## config.mk

```make
export PLATFORM = asap7
export DESIGN_NAME = uart_rx_deframer
export DESIGN_NICKNAME = d
export VERILOG_FILES = /design/src/rtl/uart_pkg.sv /design/src/rtl/byte_fifo.sv /design/src/rtl/uart_rx_deframer.sv
export SDC_FILE = /design/constraint.sdc
export NUM_CORES = 1
export LEC_CHECK = 0
export BUFFER_PORTS_ARGS = -buffer_cell BUFx2_ASAP7_75t_R
export CAP_MARGIN = 20
export CORE_MARGIN = 1.5
export CORE_UTILIZATION = 56
export CORNER = TC
export CTS_CLUSTER_SIZE = 24
export DETAILED_ROUTE_END_ITERATION = 10
export PLACE_DENSITY = 0.84
export SLEW_MARGIN = 25
export SYNTH_ARGS = -nofsm -noshare
export SYNTH_HDL_FRONTEND = slang
export SYNTH_SLANG_ARGS = --single-unit
export TNS_END_PERCENT = 50
```

## constraint.sdc

```tcl
# times in ps, capacitances in fF
create_clock -name clk -period 900 [get_ports clk]
set_input_delay 180 -clock clk [delete_from_list [all_inputs] [get_ports clk]]
set_output_delay 180 -clock clk [all_outputs]
set_load 5 [all_outputs]
```

## src/rtl/uart_pkg.sv

```systemverilog
// Shared UART definitions used by the receive deframer and the transmitter.
//   rx_state_t                : receive FSM state encoding
//   UART_DATA_BITS            : payload bits per frame (8N1)
//   UART_DEFAULT_CLKS_PER_BIT : default oversampling ratio
package uart_pkg;

  localparam int unsigned UART_DATA_BITS            = 8;
  localparam int unsigned UART_DEFAULT_CLKS_PER_BIT = 16;

  typedef enum logic [2:0] {
    IDLE,
    START,
    DATA,
    STOP,
    WAIT_IDLE
  } rx_state_t;

endpackage

```

## src/rtl/byte_fifo.sv

```systemverilog
// First-word-fall-through FIFO, shared by the UART RX and TX paths.
//   clk, rst_n    : clock, asynchronous active-low reset
//   i_push/i_data : write strobe and data; ignored when full unless a pop
//                   happens in the same cycle
//   i_pop         : read strobe; ignored when empty
//   o_data        : head entry (valid while !o_empty)
//   o_full/o_empty: occupancy flags
module byte_fifo #(
  parameter int unsigned WIDTH = 8,
  parameter int unsigned DEPTH = 4
) (
  input  logic             clk,
  input  logic             rst_n,
  input  logic             i_push,
  input  logic [WIDTH-1:0] i_data,
  input  logic             i_pop,
  output logic [WIDTH-1:0] o_data,
  output logic             o_full,
  output logic             o_empty
);

  localparam int unsigned PTR_W = $clog2(DEPTH);
  localparam int unsigned CNT_W = PTR_W + 1;
  localparam logic [CNT_W-1:0] CNT_MAX = CNT_W'(DEPTH);

  logic [WIDTH-1:0] r_mem [DEPTH];
  logic [PTR_W-1:0] r_wr_ptr;
  logic [PTR_W-1:0] r_rd_ptr;
  logic [CNT_W-1:0] r_count;

  logic w_do_pop;
  logic w_do_push;

  assign o_empty   = (r_count == '0);
  assign o_full    = (r_count == CNT_MAX);
  assign o_data    = r_mem[r_rd_ptr];
  assign w_do_pop  = i_pop & ~o_empty;
  // A full FIFO still accepts a write when the head leaves in the same cycle.
  assign w_do_push = i_push & (~o_full | w_do_pop);

  always_ff @(posedge clk or negedge rst_n) begin
    if (!rst_n) begin
      for (int unsigned i = 0; i < DEPTH; i++) begin
        r_mem[i] <= '0;
      end
      r_wr_ptr <= '0;
      r_rd_ptr <= '0;
      r_count  <= '0;
    end else begin
      if (w_do_push) begin
        r_mem[r_wr_ptr] <= i_data;
        r_wr_ptr        <= r_wr_ptr + 1'b1;
      end
      if (w_do_pop) begin
        r_rd_ptr <= r_rd_ptr + 1'b1;
      end
      case ({w_do_push, w_do_pop})
        2'b10:   r_count <= r_count + 1'b1;
        2'b01:   r_count <= r_count - 1'b1;
        default: r_count <= r_count;
      endcase
    end
  end

endmodule

```

## src/rtl/uart_rx_deframer.sv

```systemverilog
// UART 8N1 receive deframer: synchronises uart_rx, validates the start bit,
// samples data and stop bits at mid-bit and buffers bytes in a FWFT FIFO.
//   clk, rst   : clock, asynchronous active-low reset
//   uart_rx    : serial line, idle high
//   rx_data    : head-of-FIFO byte, valid while rx_valid
//   rx_valid   : FIFO non-empty
//   rx_ready   : consumer accepts rx_data on rx_valid & rx_ready
//   rx_busy    : receiver not idle
//   frame_err  : one-cycle pulse, stop bit sampled low
//   overrun    : one-cycle pulse, completed byte dropped (FIFO full)
module uart_rx_deframer
  import uart_pkg::*;
#(
  parameter int unsigned CLKS_PER_BIT = UART_DEFAULT_CLKS_PER_BIT,
  parameter int unsigned FIFO_DEPTH   = 4
) (
  input  logic       clk,
  input  logic       rst,
  input  logic       uart_rx,
  output logic [7:0] rx_data,
  output logic       rx_valid,
  input  logic       rx_ready,
  output logic       rx_busy,
  output logic       frame_err,
  output logic       overrun
);

  localparam int unsigned CNT_W = $clog2(CLKS_PER_BIT);
  localparam int unsigned IDX_W = $clog2(UART_DATA_BITS);
  localparam logic [CNT_W-1:0] CNT_HALF = CNT_W'(CLKS_PER_BIT / 2 - 1);
  localparam logic [CNT_W-1:0] CNT_FULL = CNT_W'(CLKS_PER_BIT - 1);
  localparam logic [IDX_W-1:0] IDX_LAST = IDX_W'(UART_DATA_BITS - 1);

  logic [1:0]                r_sync;
  logic                      w_rxs;
  rx_state_t                 r_state;
  rx_state_t                 w_state_nxt;
  logic [CNT_W-1:0]          r_cnt;
  logic [IDX_W-1:0]          r_idx;
  logic [UART_DATA_BITS-1:0] r_shreg;
  logic                      r_frame_err;
  logic                      r_overrun;

  logic w_shift;
  logic w_push;
  logic w_ferr;
  logic w_pop;
  logic w_fifo_full;
  logic w_fifo_empty;

  assign w_rxs = r_sync[1];

  always_ff @(posedge clk or negedge rst) begin
    if (!rst) begin
      r_sync <= '1;
    end else begin
      r_sync <= {r_sync[0], uart_rx};
    end
  end

  always_comb begin
    w_state_nxt = r_state;
    w_shift     = 1'b0;
    w_push      = 1'b0;
    w_ferr      = 1'b0;
    case (r_state)
      IDLE: begin
        if (!w_rxs) w_state_nxt = START;
      end
      START: begin
        // A start bit that is high again at mid-bit is treated as a glitch.
        if (r_cnt == CNT_HALF) w_state_nxt = w_rxs ? IDLE : DATA;
      end
      DATA: begin
        if (r_cnt == CNT_FULL) begin
          w_shift = 1'b1;
          if (r_idx == IDX_LAST) w_state_nxt = STOP;
        end
      end
      STOP: begin
        if (r_cnt == CNT_FULL) begin
          if (w_rxs) begin
            w_push      = 1'b1;
            w_state_nxt = IDLE;
          end else begin
            w_ferr      = 1'b1;
            w_state_nxt = WAIT_IDLE;
          end
        end
      end
      WAIT_IDLE: begin
        if (w_rxs) w_state_nxt = IDLE;
      end
      default: w_state_nxt = IDLE;
    endcase
  end

  always_ff @(posedge clk or negedge rst) begin
    if (!rst) begin
      r_state     <= IDLE;
      r_cnt       <= '0;
      r_idx       <= '0;
      r_shreg     <= '0;
      r_frame_err <= 1'b0;
      r_overrun   <= 1'b0;
    end else begin
      r_state <= w_state_nxt;
      // Each data bit restarts the counter, so CLKS_PER_BIT need not be a
      // power of two.
      if (w_state_nxt != r_state || w_shift ||
          r_state == IDLE || r_state == WAIT_IDLE) begin
        r_cnt <= '0;
      end else begin
        r_cnt <= r_cnt + 1'b1;
      end
      if (r_state == START) begin
        r_idx <= '0;
      end else if (w_shift) begin
        r_idx <= r_idx + 1'b1;
      end
      if (w_shift) begin
        r_shreg <= {w_rxs, r_shreg[UART_DATA_BITS-1:1]};
      end
      r_frame_err <= w_ferr;
      r_overrun   <= w_push & w_fifo_full & ~w_pop;
    end
  end

  assign w_pop     = rx_valid & rx_ready;
  assign rx_valid  = ~w_fifo_empty;
  assign rx_busy   = (r_state != IDLE);
  assign frame_err = r_frame_err;
  assign overrun   = r_overrun;

  byte_fifo #(
    .WIDTH(UART_DATA_BITS),
    .DEPTH(FIFO_DEPTH)
  ) u_fifo (
    .clk    (clk),
    .rst_n  (rst),
    .i_push (w_push),
    .i_data (r_shreg),
    .i_pop  (w_pop),
    .o_data (rx_data),
    .o_full (w_fifo_full),
    .o_empty(w_fifo_empty)
  );

endmodule
```

==> results of run 1 <==
-- worst paths after layout --
check                      cells past startpoint                       endpoint
max                                            4                     rx_data[5]
min                                            1            r_sync[1]$_DFF_PN1_
max reg2reg                                    5    u_fifo.r_mem[2]$_DFFE_PN0P_
min reg2reg                                    1            r_sync[1]$_DFF_PN1_
max in group asynchronous                      2            r_sync[0]$_DFF_PN1_
min in group asynchronous                      2  u_fifo.r_count[0]$_DFFE_PN0P_
-- stage by stage --
| stage | cells | util (%) | area, um^2 |
|---|---|---|---|
| after detailed placement | 439 | 62.6 | 50.6 |
| after floorplan | 379 | - | 49.1 |
| after global placement | 437 | 62.3 | 50.3 |
| after global routing | 454 | 64.4 | 52.1 |
| after CTS | 454 | 64.4 | 52.1 |
| final | 454 | 64.4 | 52.1 |
-- sequential cells by signal, summed over array words and instances, names as in the netlist, 2 cells and up --
register / count
r_cnt: 4
r_idx: 3
r_shreg: 8
r_state: 3
r_sync: 2
u_fifo.r_count: 3
u_fifo.r_mem: 32
u_fifo.r_rd_ptr: 2
u_fifo.r_wr_ptr: 2
-- cell type report --
class | instances | share of cell area, %
Tap cell | 66 | 3.69
Clock buffer | 15 | 2.80
Inverter | 34 | 2.85
Sequential cell | 61 | 44.4
Multi-Input combinational cell | 199 | 38.3
Timing Repair Buffer | 18 | 2.83
Tie cell | 61 | 5.12
-- layout by cell type, fill, tap and decap left out --
master,count
NOR2x1,13
INVx1,34
OR4x2,4
OA21x2,2
BUFx6f,2
OR4x1,8
NAND2x1,14
AND2x2,41
AO21x1,21
AND3x1,14
BUFx8,1
BUFx10,2
XNOR2x2,6
BUFx2,27
TIEHIx1,61
OR2x2,4
OA211x2,14
OR3x1,8
XOR2x2,1
DFFASRHQNx1,61
BUFx3,1
OAI21x1,5
AOI21x1,40
AND4x1,4
-- report_power, final --
group          switching [mW]  internal [mW]
clock                  0.0266         0.0261
combinational          0.0503         0.0492
sequential             0.0181         0.0797
total                  0.0950          0.155
-- cell families after synthesis --
| logic type | synth area share [%] |
|---|---|
| AND/OR/NAND/NOR | 21.4 |
| other | 0.0942 |
| AO/OA/AOI/OAI | 19.2 |
| XOR/XNOR | 2.42 |
| buffers and inverters | 7.13 |
| flip-flops | 49.8 |
-- worst register-to-register path: stages, from the launching register on --
cell         delay, ps
DFFASRHQNx1         88
OR4x1               59
OR4x1               76
NOR2x1              49
AND3x1              72
AOI21x1             23
-- metal layers --
layer  vias to the layer above  track usage, %
M1                        1119               -
M2                        1675            15.2
M3                         172            13.2
M4                          24            1.56
M5                           0            2.33
M6                           0               0
M7                           -               0
==> flow_summary.yaml, run 1 <==
status:
  status: "complete, no violations"
cts:
  ctsRootBufferMaster: "BUFx2"
  cts_tree: "built"
  cts_resized: 0
  postCtsHoldBufs: 0
  insertion_delay_ps: 62
  path_clk_slew_ps: 30
  postCtsSetupBuffers: 0
  cts_sinks: 61
  numCtsBuffers: 9
  clockBufferDepth: 2
  htree_levels: 3
cells_and_area:
  diodes: 0
  fillers: 412
  drive_gt1_share_pct: 27.1
  fin_nets: 388
  syn_to_final_growth_pct: 12.2
  final-seq-area_um2: 23.1
  multiInputGateArea_um2: 20.0
sta:
  worst_slew_pin_slew_ps: 206
  worst_slack_ps: 411
  min_period_ps: 489
  rsz0062_at_grt: "no"
  tns_ps: 0
  finalSetupViolations: 0
  relSlewSlack_pct: 35.5
  finalCritPeriodShare_pct: 54.3
  hold_violations: 0
  fin_skew_ps: 5.70
  fmax_mhz: 2040
  drv_slew: 0
  finalHoldWorstSlack_ps: 41.4
setup_path:
  critPathRequiredTime_ps: 720
  rrSetupSlack_ps: 526
  worst-path-buf-inv: 2
  path_class: "register to primary output"
  r2r_start: "r_cnt[3]$_DFF_PN0_"
  startpoint: "u_fifo.r_rd_ptr[0]$_DFFE_PN0P_"
  critPathMaxStageDelay_ps: 90
  path_cells: "INVx1 -> OA211x2 -> AO21x1 -> BUFx2"
  crit_slowest_cell: "DFFASRHQNx1"
  cp-start-kind: "register"
  cp_data_arrival_time_ps: 309
  cp-end-kind: "primary output"
  critical_path.top_delay_family: "flip-flops"
  path_max_fanout: 10
yosys:
  synthesis.area_um2: 46.4
  synthCells: 319
  synth_top_area_share_pct: 49.8
  synth.most_common_cell: "DFFASRHQNx1"
  synth_cell_types: 21
  yosys_warnings: 1
  synth_area_leader_cell: "DFFASRHQNx1"
  syn_area_per_cell_um2: 0.146
  synth_top_cells_by_area: "DFFASRHQNx1 50%, AOI21x1 10%, AND2x2 7.7%"
  ys.flop_type: "DFFASRHQNx1"
  async_flop_share_pct: 100
  post_synth_most_frequent_cells: "61 x DFFASRHQNx1, 41 x AND2x2, 40 x AOI21x1"
  synth_seq_area_share_pct: 49.8
  synth-seq-cells: 61
floorplan:
  die_h_um: 12.1
  rows: 33
  core_um2: 80.8
  initial_utilization_pct: 57.4
  die_area_um2: 147
  die_w_um: 12.1
  io_pins: 16
drt:
  drtAntennaViolNets: 0
  drc: 0
  top_layer_used: "M5"
  wirelength_um: 746
  drt-m2-wl_um: 272
  wl_m3_um: 383
  firstDrtPassIters: 3
  first_iter_violations: 60
  vias_per_cell: 6.59
  post_drt_wl_per_cell_um: 1.64
  route.vias.total: 2990
  dr_wl_m4_um: 69
global_routing:
  grt_pass1_vias: 2710
  grt_pass1_wl_mm: 1.28
  grt_max_degree: 62
  overflow: 0
  grt_usage_pct: 6.61
place:
  io_buffers: 15
  place_ws_ps: 482
  gp_congestion: 0.539
  dpl.hpwl_um: 538
pwr:
  max-vdd-ir-drop_uv: 1280
  p_leak_nw: 38.9
  totalPowerFinal_mw: 0.250
  power_density_nw_per_um2: 4800
min_path:
  hold_class: "register to register"
  min_from: "r_sync[0]$_DFF_PN1_"
job:
  max_cap_violations: 0
Note: power is estimated with default switching activity, not from simulation.
==> run 2, diff against run 1 <==
--- a/config.mk
+++ b/config.mk
@@ -5,14 +5,15 @@
 export SDC_FILE = /design/constraint.sdc
 export NUM_CORES = 1
 export LEC_CHECK = 0
+export ABC_AREA = 1
 export BUFFER_PORTS_ARGS = -buffer_cell BUFx2_ASAP7_75t_R
 export CAP_MARGIN = 20
 export CORE_MARGIN = 1.5
-export CORE_UTILIZATION = 56
+export CORE_UTILIZATION = 55
 export CORNER = TC
 export CTS_CLUSTER_SIZE = 24
 export DETAILED_ROUTE_END_ITERATION = 10
-export PLACE_DENSITY = 0.84
+export PLACE_DENSITY = 0.85
 export SLEW_MARGIN = 25
 export SYNTH_ARGS = -nofsm -noshare
 export SYNTH_HDL_FRONTEND = slang
==> constraint.sdc (replaced) <==
# times in ps, capacitances in fF
create_clock -name clk -period 440 [get_ports clk]
set_input_delay 88 -clock clk [delete_from_list [all_inputs] [get_ports clk]]
set_output_delay 88 -clock clk [all_outputs]
set_load 5 [all_outputs]
==> flow_summary.yaml, run 2 <==
global_routing:
  overflow: 0
  grt_usage_pct: 6.70
  grt_pass1_vias: 2656
  grt_pass1_wl_mm: 1.30
  grt_max_degree: 42
cells_and_area:
  fillers: 406
  final_cell_mix: "70 x AO21x1, 61 x DFFASRHQNx1, 61 x TIEHIx1"
  max_flop_register: "u_fifo.r_mem"
  layout_commonest_cell: "AO21x1"
  diodes: 0
  top_regs: "u_fifo.r_mem x32, r_shreg x8, r_cnt x4"
  largest_reg_flops: 32
  fin_nets: 373
  syn_to_final_growth_pct: 11.6
  drive_gt1_share_pct: 20.3
  fin_util_pct: 64.5
yosys:
  synth_seq_area_share_pct: 48.6
  ys.flop_type: "DFFASRHQNx1"
  synth_top_cells_by_area: "DFFASRHQNx1 49%, AO21x1 13%, OAI21x1 10%"
  synth_area_leader_cell: "DFFASRHQNx1"
  syn_area_per_cell_um2: 0.157
  async_flop_share_pct: 100
  synthesis.area_um2: 47.5
  synth.most_common_cell: "AO21x1"
  synth-seq-cells: 61
  post_synth_most_frequent_cells: "70 x AO21x1, 61 x DFFASRHQNx1, 41 x OAI21x1"
  yosys_warnings: 1
  synth_cell_types: 33
  synth_top_area_share_pct: 48.6
  synthCells: 302
floorplan:
  die_area_um2: 151
  core_um2: 82.3
  rows: 33
  die_h_um: 12.3
  io_pins: 16
  die_w_um: 12.3
  initial_utilization_pct: 57.8
pwr:
  power_density_nw_per_um2: 9290
  clkPwrFrac_pct: 22.9
  p_sw_share_pct: 42.2
  p_seq_share_pct: 34.2
  p_leak_nw: 36.5
  p_int_mw: 0.285
  p_comb_share_pct: 43.0
  max-vdd-ir-drop_uv: 2140
  p_sw_mw: 0.208
setup_path:
  reg2reg_depth: 8
  cp-end-kind: "primary output"
  critPathRequiredTime_ps: 352
  worst-path-buf-inv: 2
  crit_path_frequent_cell: "AO21x1"
  r2r_start: "r_cnt[0]$_DFF_PN0_"
  cp-start-kind: "register"
  critical_path.top_delay_family: "flip-flops"
  rrSetupSlack_ps: 111
  timing.rr.end: "u_fifo.r_count[1]$_DFFE_PN0P_"
  critPathMaxStageDelay_ps: 102
  cp_data_arrival_time_ps: 320
  path_class: "register to primary output"
  path_cells: "INVx1 -> AO21x1 -> AO21x1 -> NAND2x1 -> BUFx2"
  crit_slowest_cell: "DFFASRHQNx1"
  path_max_fanout: 11
cts:
  cts_sinks: 61
  cts_resized: 0
  cts_tree: "built"
  postCtsSetupBuffers: 0
  postCtsHoldBufs: 0
  numCtsBuffers: 9
  ctsRootBufferMaster: "BUFx2"
  clockBufferDepth: 2
  path_clk_slew_ps: 34
  htree_levels: 3
  insertion_delay_ps: 64
sta:
  fin_skew_ps: 6.45
  tns_ps: 0
  drv_slew: 0
  finalSetupViolations: 0
  relSlewSlack_pct: 43.5
  rsz0062_at_grt: "no"
  worst_slew_pin_slew_ps: 181
  hold_violations: 0
  fmax_mhz: 2450
  finalCritPeriodShare_pct: 92.7
  min_period_ps: 408
drt:
  wirelength_um: 804
  route.vias.total: 3008
  drc: 0
  vias_per_cell: 6.84
  drtAntennaViolNets: 0
  first_iter_violations: 81
  firstDrtPassIters: 4
  post_drt_wl_per_cell_um: 1.83
min_path:
  min_from: "uart_rx"
  hold_class: "primary input to register"
  whs_path_depth: 1
  hold_end: "r_sync[0]$_DFF_PN1_"
place:
  io_buffers: 15
  gp_congestion: 0.554
  dpl.hpwl_um: 578
status:
  status: "complete, no violations"
job:
  max_cap_violations: 0
-- run 2: final cells by class --
cell class / count / area (um^2) / area share [%]
Clock inverter: 4 / 0.350 / 0.660
Sequential cell: 61 / 23.1 / 43.6
Timing Repair Buffer: 17 / 1.27 / 2.39
Tap cell: 66 / 1.92 / 3.63
Tie cell: 61 / 2.67 / 5.03
Multi-Input combinational cell: 197 / 21.4 / 40.3
Clock buffer: 12 / 1.21 / 2.28
Inverter: 22 / 1.15 / 2.17
-- run 2: per-layer routing --
| metal | up-vias | wire (um) | GRT usage [%] |
|---|---|---|---|
| M7 | - | 0 | 0 |
| M5 | 0 | 17 | 2.07 |
| M4 | 24 | 90 | 1.46 |
| M2 | 1681 | 274 | 15.6 |
| M3 | 216 | 421 | 13.5 |
| M1 | 1087 | - | - |
| M6 | 0 | 0 | 0 |
-- run 2: stage by stage --
step	hold WS [ps]	power (mW)	worst slack (ps)	instance area (um^2)	instances
detailed placement	48.4	0.384	107	51.5	424
finish	18.9	0.493	31.9	53.1	440
global placement	47.8	0.381	113	51.5	424
floorplan	46.6	0.355	131	50.2	362
global route	12.4	0.511	15.4	53.1	440
CTS	18.5	0.494	33.8	53.1	440
-- run 2: worst register-to-register path, stage by stage, from the launching register on --
cell,delay (ps)
DFFASRHQNx1,77
NOR2x2,29
NAND3x2,33
INVx4,25
NAND2x2,25
NOR2x2,47
AOI21x1,44
NAND2x1,18
OAI21x1,11
-- run 2: worst max path at each step --
stage / startpoint / endpoint / slack (ps) / depth (start not counted)
floorplan: u_fifo.r_rd_ptr[1]$_DFFE_PN0P_ / rx_data[5] / 131 / 5
global placement: u_fifo.r_rd_ptr[0]$_DFFE_PN0P_ / rx_data[5] / 113 / 5
detailed placement: u_fifo.r_rd_ptr[0]$_DFFE_PN0P_ / rx_data[5] / 107 / 5
CTS: u_fifo.r_rd_ptr[0]$_DFFE_PN0P_ / rx_data[5] / 34 / 5
global route: u_fifo.r_rd_ptr[0]$_DFFE_PN0P_ / rx_data[5] / 15 / 5
finish: u_fifo.r_rd_ptr[0]$_DFFE_PN0P_ / rx_data[5] / 32 / 5
-- run 2: cell families after synthesis --
group | after synthesis | synth area share, %
AOI/OAI and AO/OA | 125 | 26.8
DFF | 61 | 48.6
xor gates and xnor gates | 10 | 3.40
buffers and inverters | 43 | 6.35
and+or+nand+nor | 62 | 14.7
other | 1 | 0.0920
-- run 2: power by group through the flow --
stage,Combinational (mW),Clock [mW],Sequential (mW)
6_report,0.212,0.113,0.168
2_1_floorplan,0.188,0,0.167
3_3_place_gp,0.209,0,0.172
3_5_place_dp,0.211,0,0.173
5_1_grt,0.221,0.120,0.170
4_1_cts,0.212,0.114,0.168
==> run 3, diff against run 2 <==
--- a/config.mk
+++ b/config.mk
@@ -7,13 +7,13 @@
 export LEC_CHECK = 0
 export ABC_AREA = 1
 export BUFFER_PORTS_ARGS = -buffer_cell BUFx2_ASAP7_75t_R
-export CAP_MARGIN = 20
 export CORE_MARGIN = 1.5
-export CORE_UTILIZATION = 55
+export CORE_UTILIZATION = 56
 export CORNER = TC
 export CTS_CLUSTER_SIZE = 24
 export DETAILED_ROUTE_END_ITERATION = 10
-export PLACE_DENSITY = 0.85
+export GPL_TIMING_DRIVEN = 0
+export PLACE_DENSITY = 0.84
 export SLEW_MARGIN = 25
 export SYNTH_ARGS = -nofsm -noshare
 export SYNTH_HDL_FRONTEND = slang
==> constraint.sdc (replaced) <==
# times in ps, capacitances in fF
create_clock -name clk -period 480 [get_ports clk]
set_input_delay 96 -clock clk [delete_from_list [all_inputs] [get_ports clk]]
set_output_delay 96 -clock clk [all_outputs]
set_load 5 [all_outputs]
==> flow_summary.yaml, run 3 (same netlist as run 2, synthesis figures left out) <==
setup_path:
  worst-path-stages: 6
  critPathMaxStageDelay_ps: 90
  reg2reg_depth: 8
  cp-start-kind: "register"
  path_max_fanout: 10
  timing.rr.end: "u_fifo.r_mem[31]$_DFFE_PN0P_"
  cp-endpoint: "rx_data[5]"
  path_cells: "INVx1 -> BUFx2 -> AO21x1 -> AO21x1 -> NAND2x1 -> BUFx2"
  critPathRequiredTime_ps: 384
  path_class: "register to primary output"
  rrSetupSlack_ps: 193
  worst-path-buf-inv: 3
  cp-end-kind: "primary output"
  critical_path.top_delay_family: "buffers and inverters"
  cp_data_arrival_time_ps: 338
  crit_slowest_cell: "DFFASRHQNx1"
  startpoint: "u_fifo.r_rd_ptr[1]$_DFFE_PN0P_"
  r2r_start: "r_state[2]$_DFF_PN0_"
sta:
  relSlewSlack_pct: 39.0
  drv_slew: 0
  rsz0062_at_grt: "no"
  finalCritPeriodShare_pct: 90.4
  finalHoldWorstSlack_ps: 27.3
  hold_violations: 0
  tns_ps: 0
  finalSetupViolations: 0
  fmax_mhz: 2310
  fin_skew_ps: 6.78
  worst_slew_pin_slew_ps: 195
  min_period_ps: 434
floorplan:
  core_um2: 81.8
  rows: 33
  io_pins: 16
  die_w_um: 12.2
  initial_utilization_pct: 58.1
  die_area_um2: 149
  die_h_um: 12.2
drt:
  wirelength_um: 820
  vias_per_cell: 6.65
  drc: 0
  first_iter_violations: 123
  route.vias.total: 3051
  drtAntennaViolNets: 0
  post_drt_wl_per_cell_um: 1.79
  firstDrtPassIters: 3
cells_and_area:
  max_flop_register: "u_fifo.r_mem"
  fin_nets: 392
  drive_gt1_share_pct: 24.2
  fin_util_pct: 67.2
  largest_reg_flops: 32
  final_cell_mix: "70 x AO21x1, 61 x DFFASRHQNx1, 61 x TIEHIx1"
  syn_to_final_growth_pct: 15.7
  fillers: 418
  layout_commonest_cell: "AO21x1"
  top_regs: "u_fifo.r_mem x32, r_shreg x8, r_cnt x4"
  diodes: 0
  finalNonFillerCells: 459
cts:
  cts_sinks: 61
  cts_tree: "built"
  path_clk_slew_ps: 34
  insertion_delay_ps: 63
  numCtsBuffers: 9
  cts_resized: 0
  ctsRootBufferMaster: "BUFx2"
  postCtsHoldBufs: 0
  postCtsSetupBuffers: 0
  htree_levels: 3
  clockBufferDepth: 2
pwr:
  power_density_nw_per_um2: 8610
  totalPowerFinal_mw: 0.473
  p_leak_nw: 40.7
  max-vdd-ir-drop_uv: 2420
status:
  status: "complete, no violations"
global_routing:
  grt_pass1_vias: 2890
  grt_pass1_wl_mm: 1.38
  grt_usage_pct: 7.08
  overflow: 0
  grt_max_degree: 62
min_path:
  hold_class: "primary input to register"
place:
  gp_congestion: 0.553
  dpl.hpwl_um: 601
  io_buffers: 15
  dp.cells: 443
job:
  max_cap_violations: 0
[run 3: changes by cell type in the layout (fill, tap and decap cells not counted), sizes merged]
| cell | previous run | this run |
|---|---|---|
| BUF | 29 | 51 |
| INV | 26 | 23 |
[run 3: worst min path at each step]
stage,start,endpoint,slack [ps],depth (start not counted)
global placement,r_sync[0]$_DFF_PN1_,r_sync[1]$_DFF_PN1_,47,1
floorplan,r_sync[0]$_DFF_PN1_,r_sync[1]$_DFF_PN1_,47,1
global route,uart_rx,r_sync[0]$_DFF_PN1_,22,1
detailed placement,r_sync[0]$_DFF_PN1_,r_sync[1]$_DFF_PN1_,47,1
CTS,uart_rx,r_sync[0]$_DFF_PN1_,26,1
finish,uart_rx,r_sync[0]$_DFF_PN1_,27,1
[run 3: layout make-up]
type / instances / area (um^2) / share of cell area, %
timing repair buffer: 15 / 1.11 / 2.01
sequential: 61 / 23.1 / 42.0
clock buffer: 15 / 1.72 / 3.13
inverter: 22 / 1.15 / 2.09
tap: 66 / 1.92 / 3.50
clock inverter: 1 / 0.0729 / 0.133
multi-input combinational: 197 / 21.4 / 38.8
tie: 61 / 2.67 / 4.85
buffer: 21 / 1.87 / 3.39
[run 3: through the flow]
stage | instance area (um^2) | setup WS, ps
finish | 55.0 | 46.2
global route | 55.0 | 34.0
CTS | 55.0 | 48.6
detailed placement | 53.2 | 120
global placement | 53.2 | 126
floorplan | 50.2 | 163
[run 3: metal layers]
| layer | vias to the layer above | global-route usage [%] | wire (um) |
|---|---|---|---|
| M1 | 1126 | - | - |
| M2 | 1726 | 15.5 | 280 |
| M3 | 175 | 15.2 | 449 |
| M4 | 24 | 1.54 | 75 |
| M5 | 0 | 2.08 | 15 |
| M6 | 0 | 0 | 0 |
| M7 | - | 0 | 0 |
[run 3: power breakdown]
group | switching, mW | internal [mW]
logic | 0.121 | 0.0843
clock network | 0.0538 | 0.0631
registers | 0.0165 | 0.135
total | 0.191 | 0.282
